<file path="src/rtl/unary_mac_pkg.sv">
// Shared types and helpers for the unary shift MAC datapath.
package unary_mac_pkg;

   typedef enum logic {
      IDLE  = 1'b0,
      SHIFT = 1'b1
   } piso_state_t;

   function automatic int cnt_w(input int n);
      return $clog2(n);
   endfunction

endpackage

</file>
<file path="src/rtl/piso_hold_buf.sv">
// One-entry holding register: load captures a word, drain empties it; load wins when both occur.
// Latency 1 cycle load-to-full; the owner gates load with !full_o, so the buffer never applies backpressure itself.
module piso_hold_buf #(
   parameter int W = 16
) (
   input  logic         clk,
   input  logic         reset_n,
   input  logic         load_i,
   input  logic [W-1:0] load_dat_i,
   input  logic         drain_i,
   output logic         full_o,
   output logic [W-1:0] dat_o
);

   logic         full_q, full_d;
   logic [W-1:0] dat_q, dat_d;

   always_comb begin
      full_d = full_q;
      dat_d  = dat_q;
      if (drain_i) begin
         full_d = 1'b0;
      end
      if (load_i) begin
         full_d = 1'b1;
         dat_d  = load_dat_i;
      end
   end

   always_ff @(posedge clk or negedge reset_n) begin
      if (!reset_n) begin
         full_q <= 1'b0;
         dat_q  <= '0;
      end else begin
         full_q <= full_d;
         dat_q  <= dat_d;
      end
   end

   assign full_o = full_q;
   assign dat_o  = dat_q;

endmodule

</file>
<file path="src/rtl/piso_shift_tx.sv">
// Parallel-in serial-out transmitter: one bit per consumer shift strobe, one-word holding buffer for gapless streaming.
// First bit 1 cycle after accept; in_ready drops only while the holding buffer is full.
module piso_shift_tx
   import unary_mac_pkg::*;
#(
   parameter int N     = 16,
   parameter bit RIGHT = 1'b1
) (
   input  logic         clk,
   input  logic         reset_n,
   input  logic [N-1:0] in_data,
   input  logic         in_valid,
   output logic         in_ready,
   input  logic         shift,
   output logic         out_bit,
   output logic         out_valid,
   output logic         out_last,
   output logic         busy
);

   localparam int CW = cnt_w(N);

   piso_state_t   state_q, state_d;
   logic [N-1:0]  sh_q, sh_d, sh_shifted;
   logic [CW-1:0] cnt_q, cnt_d;
   logic [N-1:0]  hold_q;
   logic          hold_full, hold_load, hold_drain;
   logic          accept, consume, last_consume;

   piso_hold_buf #(.W(N)) u_hold (
      .clk        (clk),
      .reset_n    (reset_n),
      .load_i     (hold_load),
      .load_dat_i (in_data),
      .drain_i    (hold_drain),
      .full_o     (hold_full),
      .dat_o      (hold_q)
   );

   assign in_ready     = !hold_full;
   assign accept       = in_valid && in_ready;
   assign consume      = shift && out_valid;
   assign last_consume = consume && out_last;
   assign sh_shifted   = RIGHT ? (sh_q >> 1) : (sh_q << 1);

   always_ff @(posedge clk or negedge reset_n) begin
      if (!reset_n) begin
         state_q <= IDLE;
         sh_q    <= '0;
         cnt_q   <= '0;
      end else begin
         state_q <= state_d;
         sh_q    <= sh_d;
         cnt_q   <= cnt_d;
      end
   end

   always_comb begin
      state_d = state_q;
      unique case (state_q)
         IDLE:    if (accept) state_d = SHIFT;
         SHIFT:   if (last_consume && !hold_full && !in_valid) state_d = IDLE;
         default: state_d = IDLE;
      endcase
   end

   // At the last bit the held word takes priority, then a word offered this cycle.
   always_comb begin
      sh_d       = sh_q;
      cnt_d      = cnt_q;
      hold_load  = 1'b0;
      hold_drain = 1'b0;
      unique case (state_q)
         IDLE: begin
            if (accept) begin
               sh_d  = in_data;
               cnt_d = '0;
            end
         end
         SHIFT: begin
            if (last_consume) begin
               cnt_d = '0;
               if (hold_full) begin
                  sh_d       = hold_q;
                  hold_drain = 1'b1;
                  hold_load  = accept;
               end else if (in_valid) begin
                  sh_d = in_data;
               end else begin
                  sh_d = '0;
               end
            end else begin
               if (consume) begin
                  sh_d  = sh_shifted;
                  cnt_d = cnt_q + 1'b1;
               end
               hold_load = accept;
            end
         end
         default: ;
      endcase
   end

   always_comb begin
      out_valid = (state_q == SHIFT);
      out_bit   = 1'b0;
      if (out_valid) begin
         out_bit = RIGHT ? sh_q[0] : sh_q[N-1];
      end
      out_last = out_valid && (cnt_q == CW'(N-1));
      busy     = out_valid || hold_full;
   end

endmodule

</file>
<file path="config.mk">
export PLATFORM = asap7
export DESIGN_NAME = piso_shift_tx
export DESIGN_NICKNAME = d
export VERILOG_FILES = /design/src/rtl/unary_mac_pkg.sv /design/src/rtl/piso_hold_buf.sv /design/src/rtl/piso_shift_tx.sv
export SDC_FILE = /design/constraint.sdc
export NUM_CORES = 1
export LEC_CHECK = 0
export BUFFER_PORTS_ARGS = -buffer_cell BUFx2_ASAP7_75t_R
export CORE_UTILIZATION = 50
export CORNER = TC
export CTS_BUF_LIST = BUFx8_ASAP7_75t_R
export DETAILED_ROUTE_END_ITERATION = 16
export PLACE_DENSITY = 0.76
export SKIP_LAST_GASP = 1
export SYNTH_ARGS = -nofsm -noshare
export SYNTH_HDL_FRONTEND = slang
export SYNTH_SLANG_ARGS = --single-unit
</file>
<file path="constraint.sdc">
# times in ps, capacitances in fF
create_clock -name clk -period 250 [get_ports clk]
set_input_delay 12.5 -clock clk [delete_from_list [all_inputs] [get_ports clk]]
set_output_delay 12.5 -clock clk [all_outputs]
set_load 2 [all_outputs]
</file>
==> metrics.csv, run 1 <==
metric,value,unit
outcome,"complete, no violations",
Hold/Removal Path Class,in -> reg,
routed wire length on M3,269,µm
core area,58.4,µm²
"most common cell after layout, fill and taps aside",BUFx2,
Max clock buf depth,2,
Synth-to-Final Area Change,25.7,%
Final Setup Violations,0,
CP startpoint kind,flop,
M4 wire length,56,µm
via count of the first global-routing pass,2097,
initial drt markers,86,
Root Driver,BUFx8,
M2 WL,204,µm
DR DRC count,0,
Post-DP HPWL,362,µm
Pins Over Slew Limit,0,
GPL Wtd Cong,0.568,
Via density,6.14,
Die Span Y,9.78,µm
Max-cap violations,0,
Power Density,18300,nW/µm²
share of layout cells above drive strength 1,27.6,%
Ant. Diodes,0,
CP Class,reg -> reg,
Crit. Startpoint,cnt_q[3],
DR pass1 iterations,6,
RSZ-0062 raised after global routing,yes,
Setup TNS,0,ps
"Cell Area, Synth",30.3,µm²
CTS tree,built,
Worst VDD drop,4.27,mV
# IOs,25,
leak pwr,26.3,nW
Die Span X,9.78,µm
GRT Overall Usage,7.68,%
reg2reg start,cnt_q[3],
Avg WL per Cell,1.53,µm
CTS Sinks,38,
relative slew slack,47.6,%
Core Rows,28,
worst flop-to-flop path endpoint,sh_q[5],
CP endpoint kind,flop,
Post-Syn Instances,218,
first-pass GRT wire length,967,µm
Final period util,99.8,%
CP arrival,291,ps
synthesized area per cell,0.139,µm²
critical path capture point,sh_q[5],
GRT overflow,0,
H-tree depth,2,
clock-pin slew of the registers on the worst-case setup and hold paths,15,ps
Fmax,4010,MHz
CTS Buf Count,5,
R2R setup slack,0.6,ps
Sequential Area,14.4,µm²
worst-skew pair later-pin latency,47,ps
Hold Fails Final Rpt,0,
Least-Margin Pin Slew,168,ps
number of buffers added on ports,24,
area occupied by multi-input gates,13.2,µm²
Synth Register Bits,38,
placed cell area,35.5,µm²
Placement Setup Slack,-6.52,ps
fillcell total,302,
cell area after layout,38.1,µm²
post-synthesis sequential area ratio,47.6,%
Synth Warn #,1,
reg2reg path depth,4,
Synth cell types,28,
fin crit period,249,ps
"commonest cells after routing, fill and taps aside","BUFx2, AO21x1, DFFASRHQNx1, TIEHIx1, INVx1",
largest net degree at the start of global routing,39,
CP max FO,8,
WL final,551,µm
Vias,2209,
Worst EP required,292,ps
clock skew,2.21,ps
die area,95.6,µm²
nets@finish,323,
post-route setup slack,0.607,ps
Starting Density,51.8,%
Routed Antenna Nets,0,
metrics by stage:
step	hold slack [ps]	cells	util [%]	power, mW
final	3.62	360	65.2	0.696
after global routing	4.31	360	65.2	0.722
after CTS	3.07	359	65.0	0.698
after detailed placement	40.1	334	60.8	0.549
after global placement	40.0	334	60.8	0.546
after floorplan	-8.66	255	-	0.509
layout make-up:
| type | instances | share of cell area [%] |
|---|---|---|
| Clock buffer | 6 | 2.76 |
| Clock inverter | 2 | 0.268 |
| Inverter | 36 | 4.18 |
| Multi-Input combinational cell | 129 | 34.6 |
| Sequential cell | 38 | 37.9 |
| Tap cell | 56 | 4.29 |
| Tie cell | 38 | 4.37 |
| Timing Repair Buffer | 55 | 11.7 |
worst min-delay path by stage:
stage                           from         endpoint  slack [ps]  cells past startpoint
final                     in_data[5]  u_hold.dat_o[5]           4                      4
after global routing      in_data[5]  u_hold.dat_o[5]           4                      4
after CTS                 in_data[5]  u_hold.dat_o[5]           3                      4
after detailed placement  in_data[0]  u_hold.dat_o[0]          40                      2
after global placement    in_data[0]  u_hold.dat_o[0]          40                      2
after floorplan              reset_n         cnt_q[0]          -9                      0
kinds of logic after synthesis:
family / after synthesis / synth area share (%)
AO/OA/AOI/OAI: 74 / 26.4
AND/OR/NAND/NOR: 53 / 15.8
buffers and inverters: 51 / 9.49
flip-flops: 38 / 47.6
XOR/XNOR: 1 / 0.530
other: 1 / 0.145
timing repair:
action                     in CTS  in global routing
hold buffers                   16                  0
cloned                          1                  0
setup endpoints to repair      15                 16
setup buffers                   0                  1
hold endpoints to repair       48                  0
pin swaps                       1                  2
gates resized for setup         1                  0
registers in the layout (all words and copies together), names as in the netlist:
| register | cells |
|---|---|
| out_valid | 1 |
| cnt_q | 4 |
| u_hold.full_o | 1 |
| sh_q | 16 |
| u_hold.dat_o | 16 |
worst max-delay path: stages, from the launching register on:
cell,delay [ps]
DFFASRHQNx1,63
OR4x2,58
OR3x2,51
AO221x2,40
AO32x1,30
power breakdown:
part           internal [mW]  total (mW)  switching, mW
clock                 0.0831       0.144         0.0608
sequential             0.271       0.322         0.0517
combinational          0.128       0.230          0.102
synthesized netlist by cell type, drive strengths merged:
| cell type | number | share of area (%) |
|---|---|---|
| AND3 | 2 | 0.58 |
| AND2 | 4 | 1.3 |
| AO32 | 15 | 5.8 |
| OAI21 | 1 | 0.39 |
| OA211 | 1 | 0.39 |
| NAND2 | 20 | 5.8 |
| NOR2 | 19 | 5.5 |
| DFFASRHQN | 38 | 48 |
| INV | 36 | 5.3 |
| OR2 | 2 | 0.58 |
| XOR2 | 1 | 0.53 |
| OR5 | 1 | 0.39 |
| AND4 | 1 | 0.34 |
| BUF | 15 | 4.2 |
| AO221 | 15 | 7.5 |
| OR3 | 3 | 0.92 |
| OR4 | 1 | 0.39 |
| OA21 | 3 | 1.0 |
| AOI21 | 1 | 0.39 |
| TIEHI | 1 | 0.14 |
| AO21 | 38 | 11 |
layer usage:
layer	track usage, %	part of all wire [%]
M5	2.84	3.4
M4	1.76	10
M6	0	0
M3	15.0	49
M7	0	0
M2	18.0	37
No activity file was read; power rests on OpenSTA's default activity.
==> run 2, diff against run 1 <==
--- a/config.mk
+++ b/config.mk
@@ -9,8 +9,9 @@
 export CORE_UTILIZATION = 50
 export CORNER = TC
 export CTS_BUF_LIST = BUFx8_ASAP7_75t_R
+export CTS_CLUSTER_SIZE = 20
 export DETAILED_ROUTE_END_ITERATION = 16
-export PLACE_DENSITY = 0.76
+export PLACE_DENSITY_LB_ADDON = 0.15
 export SKIP_LAST_GASP = 1
 export SYNTH_ARGS = -nofsm -noshare
 export SYNTH_HDL_FRONTEND = slang
==> run 2 against run 1 <==
Against the previous run:
- sequential power about the same
- combinational power up 2%
- sequential cell count did not move
- clock skew increased by 0.56 ps
- non-clock buffer count increased by 1
- sequential share of layout area is 0.27 points lower
- wire length is 6.9% higher
- design area up 0.73%
- clock power grew 19%
- fmax increased by 1.3%
- cell count is 0.28% higher
- largest cell class unchanged
==> metrics.csv, run 2 (synthesis gave the netlist of run 1 again) <==
metric,value,unit,change
leak pwr,26.7,nW,was 26.3 nW
Ant. Diodes,0,,unchanged
relative slew slack,47.7,%,was 47.6%
Die Span Y,9.78,µm,unchanged
CP endpoint kind,flop,,unchanged
Synth-to-Final Area Change,26.6,%,was 25.7%
fin cells,361,,was 360
GRT overflow,0,,unchanged
Power Total,0.727,mW,was 0.696 mW
clock-pin slew of the registers on the worst-case setup and hold paths,16,ps,was 15 ps
CTS tree,built,,unchanged
Final period util,98.5,%,was 99.8%
CP max FO,8,,unchanged
Via density,6.33,,was 6.14
Least-Margin Pin Slew,167,ps,was 168 ps
CP bufs+invs,0,,unchanged
Final Setup Violations,0,,unchanged
Max clock buf depth,2,,unchanged
CP Class,reg -> reg,,unchanged
number of buffers added on ports,24,,unchanged
H-tree depth,2,,unchanged
core area,58.4,µm²,unchanged
nets@finish,324,,was 323
Setup TNS,0,ps,unchanged
RSZ-0062 raised after global routing,yes,,unchanged
initial drt markers,80,,was 86
Crit path max-delay family,simple AND/OR/NAND/NOR gates,,unchanged
GRT Overall Usage,7.80,%,was 7.68%
Core Rows,28,,unchanged
Power Density,19000,nW/µm²,was 18300 nW/µm²
share of layout cells above drive strength 1,28.2,%,was 27.6%
Worst VDD drop,4.53,mV,was 4.27 mV
outcome,"complete, no violations",,unchanged
Vias,2284,,was 2209
Hold/Removal Path Class,in -> reg,,unchanged
largest net degree at the start of global routing,39,,unchanged
CP max stage delay,62,ps,was 63 ps
Hold Fails Final Rpt,0,,unchanged
worst-skew pair later-pin latency,48,ps,was 47 ps
Root Driver,BUFx8,,unchanged
Pins Over Slew Limit,0,,unchanged
clock skew,2.77,ps,was 2.21 ps
M4 wire length,48,µm,was 56 µm
Worst EP required,291,ps,was 292 ps
crit-path cells,OR4x2 > OR3x2 > AO221x2 > AO32x1,,unchanged
CP max-delay cell,DFFASRHQNx1,,unchanged
"Core Util, Final",65.7,%,was 65.2%
Routed Antenna Nets,0,,unchanged
via count of the first global-routing pass,2115,,was 2097
WL final,589,µm,was 551 µm
GPL Wtd Cong,0.578,,was 0.568
Die Span X,9.78,µm,unchanged
routed wire length on M3,286,µm,was 269 µm
placed cells,335,,was 334
Max-cap violations,0,,unchanged
CP arrival,287,ps,was 291 ps
Avg WL per Cell,1.63,µm,was 1.53 µm
fin crit period,246,ps,was 249 ps
CTS Sinks,38,,unchanged
CTS Buf Count,5,,unchanged
"commonest cells after routing, fill and taps aside","BUFx2, AO21x1, DFFASRHQNx1, TIEHIx1, INVx1",,unchanged
first-pass GRT wire length,970,µm,was 967 µm
DR pass1 iterations,4,,was 6
"most common cell after layout, fill and taps aside",BUFx2,,unchanged
DR DRC count,0,,unchanged
die area,95.6,µm²,unchanged
Starting Density,51.8,%,unchanged
CP startpoint kind,flop,,unchanged
Fmax,4060,MHz,was 4010 MHz
M2 WL,230,µm,was 204 µm
Post-DP HPWL,381,µm,was 362 µm
# IOs,25,,unchanged
-- run 2: repair_timing --
| item | CTS | global route |
|---|---|---|
| setup endpoints to repair | 13 | 10 |
| endpoints found under the hold margin | 44 | 0 |
| hold buffers | 16 | 0 |
| gates cloned | 1 | 0 |
| gates resized for setup | 1 | 0 |
| pin swaps | 1 | 2 |
| setup buffers | 0 | 1 |
-- run 2: layout make-up --
cell class | instances | area (µm²)
timing repair buffer | 56 | 4.49
tie | 38 | 1.66
multi-input combinational | 129 | 13.2
fill | 334 | 20.0
clock buffer | 8 | 1.40
sequential | 38 | 14.4
tap | 56 | 1.63
inverter | 36 | 1.59
-- run 2: worst paths after layout --
| kind | cells past startpoint | end | slack, ps | startpoint |
|---|---|---|---|---|
| setup / recovery | 4 | sh_q[5] | 4 | cnt_q[3] |
| min in group asynchronous | 2 | u_hold.dat_o[2] | 9 | reset_n |
| max in group asynchronous | 2 | sh_q[13] | 207 | reset_n |
| hold reg to reg | 2 | u_hold.dat_o[5] | 72 | u_hold.dat_o[5] |
| hold / removal | 4 | u_hold.dat_o[5] | 4 | in_data[5] |
| setup reg to reg | 4 | sh_q[5] | 4 | cnt_q[3] |
-- run 2: per-stage QoR --
| step | hold WS (ps) | setup WS, ps | cell area [µm²] |
|---|---|---|---|
| floorplan | -8.66 | -10.0 | 32.6 |
| global placement | 40.1 | -2.42 | 35.5 |
| detailed placement | 40.3 | -4.93 | 35.5 |
| CTS | 2.61 | 2.60 | 38.2 |
| global route | 3.70 | -1.50 | 38.3 |
| finish | 3.87 | 3.71 | 38.3 |
-- run 2: routing by layer --
layer	track usage, %	share of wire, %	up-vias
M7	0	0	-
M3	15.1	49	128
M4	2.01	8.1	23
M2	18.3	39	1249
M5	2.79	3.9	0
M6	0	0	0
M1	-	-	884
-- run 2: tightest hold or removal path, stage by stage --
cell and delay, ps:
BUFx2 17, INVx1 12, NAND2x2 8, OA21x2 15
-- run 2: report_power, final --
part / total (mW) / internal, mW / leakage, nW / switching, mW
clock network: 0.171 / 0.108 / 1.91 / 0.0628
registers: 0.322 / 0.271 / 6.33 / 0.0517
logic: 0.234 / 0.131 / 18.5 / 0.103
==> run 3, diff against run 2 <==
--- a/config.mk
+++ b/config.mk
@@ -5,7 +5,9 @@
 export SDC_FILE = /design/constraint.sdc
 export NUM_CORES = 1
 export LEC_CHECK = 0
+export ABC_AREA = 1
 export BUFFER_PORTS_ARGS = -buffer_cell BUFx2_ASAP7_75t_R
+export CORE_MARGIN = 1
 export CORE_UTILIZATION = 50
 export CORNER = TC
 export CTS_BUF_LIST = BUFx8_ASAP7_75t_R
==> run 3 against run 2 <==
Against the previous run:
- largest power group is now combinational logic
- total power down 0.35%
- clock power down 25%
- highest routed layer unchanged
- die area grew 19%
- critical endpoint is now out_valid
- combinational power grew 31%
- first-iteration DRC count down 65%
- critical path type is now reg -> out
- sequential power shrank 9.6%
- cell count grew 24%
- largest cell class is now multi-input gates
- setup slack improved by 7.5 ps
==> metrics.csv, run 3 <==
metric,value,unit,change
# IOs,25,,unchanged
relative slew slack,46.1,%,was 47.7%
Synth cell types,24,,was 28
die area,114,µm²,was 95.6 µm²
via count of the first global-routing pass,2378,,was 2115
Setup TNS,0,ps,unchanged
synth cell count leaders,"NAND2x1, NOR2x1, OAI21x1",,"was AO21x1, DFFASRHQNx1, INVx1"
outcome,"complete, no violations",,unchanged
"Core Util, Final",63.9,%,was 65.7%
Fmax,4190,MHz,was 4060 MHz
Synth area leaders,"DFFASRHQNx1, NAND2x1, OAI21x1",,"was DFFASRHQNx1, AO21x1, NAND2x1"
Avg WL per Cell,1.44,µm,was 1.63 µm
Core Rows,31,,was 28
CP max FO,19,,was 8
DR DRC count,0,,unchanged
initial drt markers,28,,was 80
Synth Register Bits,38,,unchanged
Max-cap violations,0,,unchanged
nets@finish,404,,was 324
"Top FF cell, synth",DFFASRHQNx1,,unchanged
DR pass1 iterations,3,,was 4
number of buffers added on ports,24,,unchanged
fillcell total,447,,was 334
CP Class,reg -> out,,was reg -> reg
share of layout cells above drive strength 1,21.4,%,was 28.2%
synthesized area per cell,0.129,µm²,was 0.139 µm²
clock skew,1.96,ps,was 2.77 ps
Synth Warn #,1,,unchanged
leak pwr,33.5,nW,was 26.7 nW
Max clock buf depth,2,,unchanged
first-pass GRT wire length,1090,µm,was 970 µm
CTS Buf Count,5,,unchanged
RSZ-0062 raised after global routing,no,,was yes
GRT Overall Usage,7.50,%,was 7.80%
Die Span Y,10.7,µm,was 9.78 µm
Via density,5.84,,was 6.33
Root Driver,BUFx8,,unchanged
WHS Endpoint,u_hold.dat_o[9],,was u_hold.dat_o[5]
Worst VDD drop,4.01,mV,was 4.53 mV
Yosys top cell by area,DFFASRHQNx1,,unchanged
Pins Over Slew Limit,0,,unchanged
"most common cell after layout, fill and taps aside",NAND2x1,,was BUFx2
reg2reg start,cnt_q[3],,unchanged
Power Total,0.725,mW,was 0.727 mW
Starting Density,52.1,%,was 51.8%
CP arrival,226,ps,was 287 ps
reg2reg path depth,7,,was 4
Power Density,15700,nW/µm²,was 19000 nW/µm²
hold depth,4,,unchanged
GRT overflow,0,,unchanged
most frequent cell after synthesis,NAND2x1,,
"Cell Area, Synth",37.7,µm²,was 30.3 µm²
H-tree depth,2,,unchanged
Final period util,95.5,%,was 98.5%
Least-Margin Pin Slew,173,ps,was 167 ps
R2R setup slack,13,ps,was 4 ps
worst-skew pair later-pin latency,47,ps,was 48 ps
Synth top area share,38.2,%,was 47.6%
placed cells,415,,was 335
Hold Fails Final Rpt,0,,unchanged
Synth-to-Final Area Change,22.7,%,was 26.6%
GPL Wtd Cong,0.547,,was 0.578
Final Setup Violations,0,,unchanged
Post-DP HPWL,464,µm,was 381 µm
CTS Sinks,38,,unchanged
CTS tree,built,,unchanged
"commonest cells after routing, fill and taps aside","NAND2x1, NOR2x1, OAI21x1, BUFx2",,"was BUFx2, AO21x1, DFFASRHQNx1, TIEHIx1, INVx1"
largest net degree at the start of global routing,39,,unchanged
Hold Startpoint,in_data[9],,was in_data[5]
asr flop ratio synth,100,%,unchanged
clock-pin slew of the registers on the worst-case setup and hold paths,15,ps,was 16 ps
Routed Antenna Nets,0,,unchanged
post-synthesis sequential area ratio,38.2,%,was 47.6%
Post-Syn Instances,293,,was 218
core area,72.3,µm²,was 58.4 µm²
Ant. Diodes,0,,unchanged
CP startpoint kind,flop,,unchanged
CP endpoint kind,output pin,,was flop
fin crit period,239,ps,was 246 ps
Die Span X,10.7,µm,was 9.78 µm
Vias,2606,,was 2284
Hold/Removal Path Class,in -> reg,,unchanged
fin cells,446,,was 361
Worst EP required,238,ps,was 291 ps
WL final,643,µm,was 589 µm
worst flop-to-flop path endpoint,u_hold.dat_o[10],,was sh_q[5]
-- run 3: layer usage --
metal  up-vias  global-route usage (%)  wire, µm
M7           -                       0         0
M6           0                       0         0
M5           0                    2.25        21
M1        1073                       -         -
M2        1393                    18.2       262
M4          20                    2.06        52
M3         120                    14.2       306
-- run 3: power breakdown --
part	switching (mW)	internal (mW)
Clock	0.0584	0.0696
Sequential	0.0458	0.245
Combinational	0.171	0.134
-- run 3: cells by family after synthesis --
family	share of synthesized area [%]
other	0.116
xor gates and xnor gates	0.426
buffers and inverters	6.89
AOI/OAI and AO/OA	21.2
DFF	38.2
and+or+nand+nor	33.1
-- run 3: area by class of cell --
cell class / instances / area [µm²] / area share [%]
Timing Repair Buffer: 64 / 5.57 / 12.1
Clock inverter: 2 / 0.0875 / 0.189
Inverter: 23 / 1.06 / 2.30
Tie cell: 38 / 1.66 / 3.60
Sequential cell: 38 / 14.4 / 31.2
Tap cell: 62 / 1.81 / 3.91
Multi-Input combinational cell: 214 / 20.7 / 44.9
Clock buffer: 5 / 0.875 / 1.89
-- run 3: critical path, stage by stage (launching register included) --
cell and delay (ps):
DFFASRHQNx1 76, INVx1 26, BUFx4f 40, BUFx2 32
-- run 3: per-stage QoR --
step | setup WS (ps) | hold WS [ps] | cell area [µm²]
2_1_floorplan | -15.2 | -8.66 | 39.5
3_3_place_gp | -1.68 | 39.1 | 43.2
3_5_place_dp | -6.08 | 39.6 | 43.2
4_1_cts | 2.57 | 4.57 | 45.4
5_1_grt | 3.01 | 4.46 | 46.2
6_report | 11.2 | 5.12 | 46.2
-- run 3: worst max-delay path by stage --
stage               from                to  slack (ps)
2_1_floorplan  out_valid   u_hold.dat_o[0]         -15
3_3_place_gp   out_valid  u_hold.dat_o[12]          -2
3_5_place_dp   out_valid  u_hold.dat_o[10]          -6
4_1_cts         cnt_q[3]          out_last           3
5_1_grt         cnt_q[3]   u_hold.dat_o[3]           3
6_report       out_valid         out_valid          11
-- run 3: repair_timing --
item,in CTS,in global routing
gates cloned,0,0
hold buffers,16,0
setup buffers,1,7
hold endpoints to repair,38,0
pin swaps,0,3
setup endpoints to repair,13,16
gates resized for setup,0,3
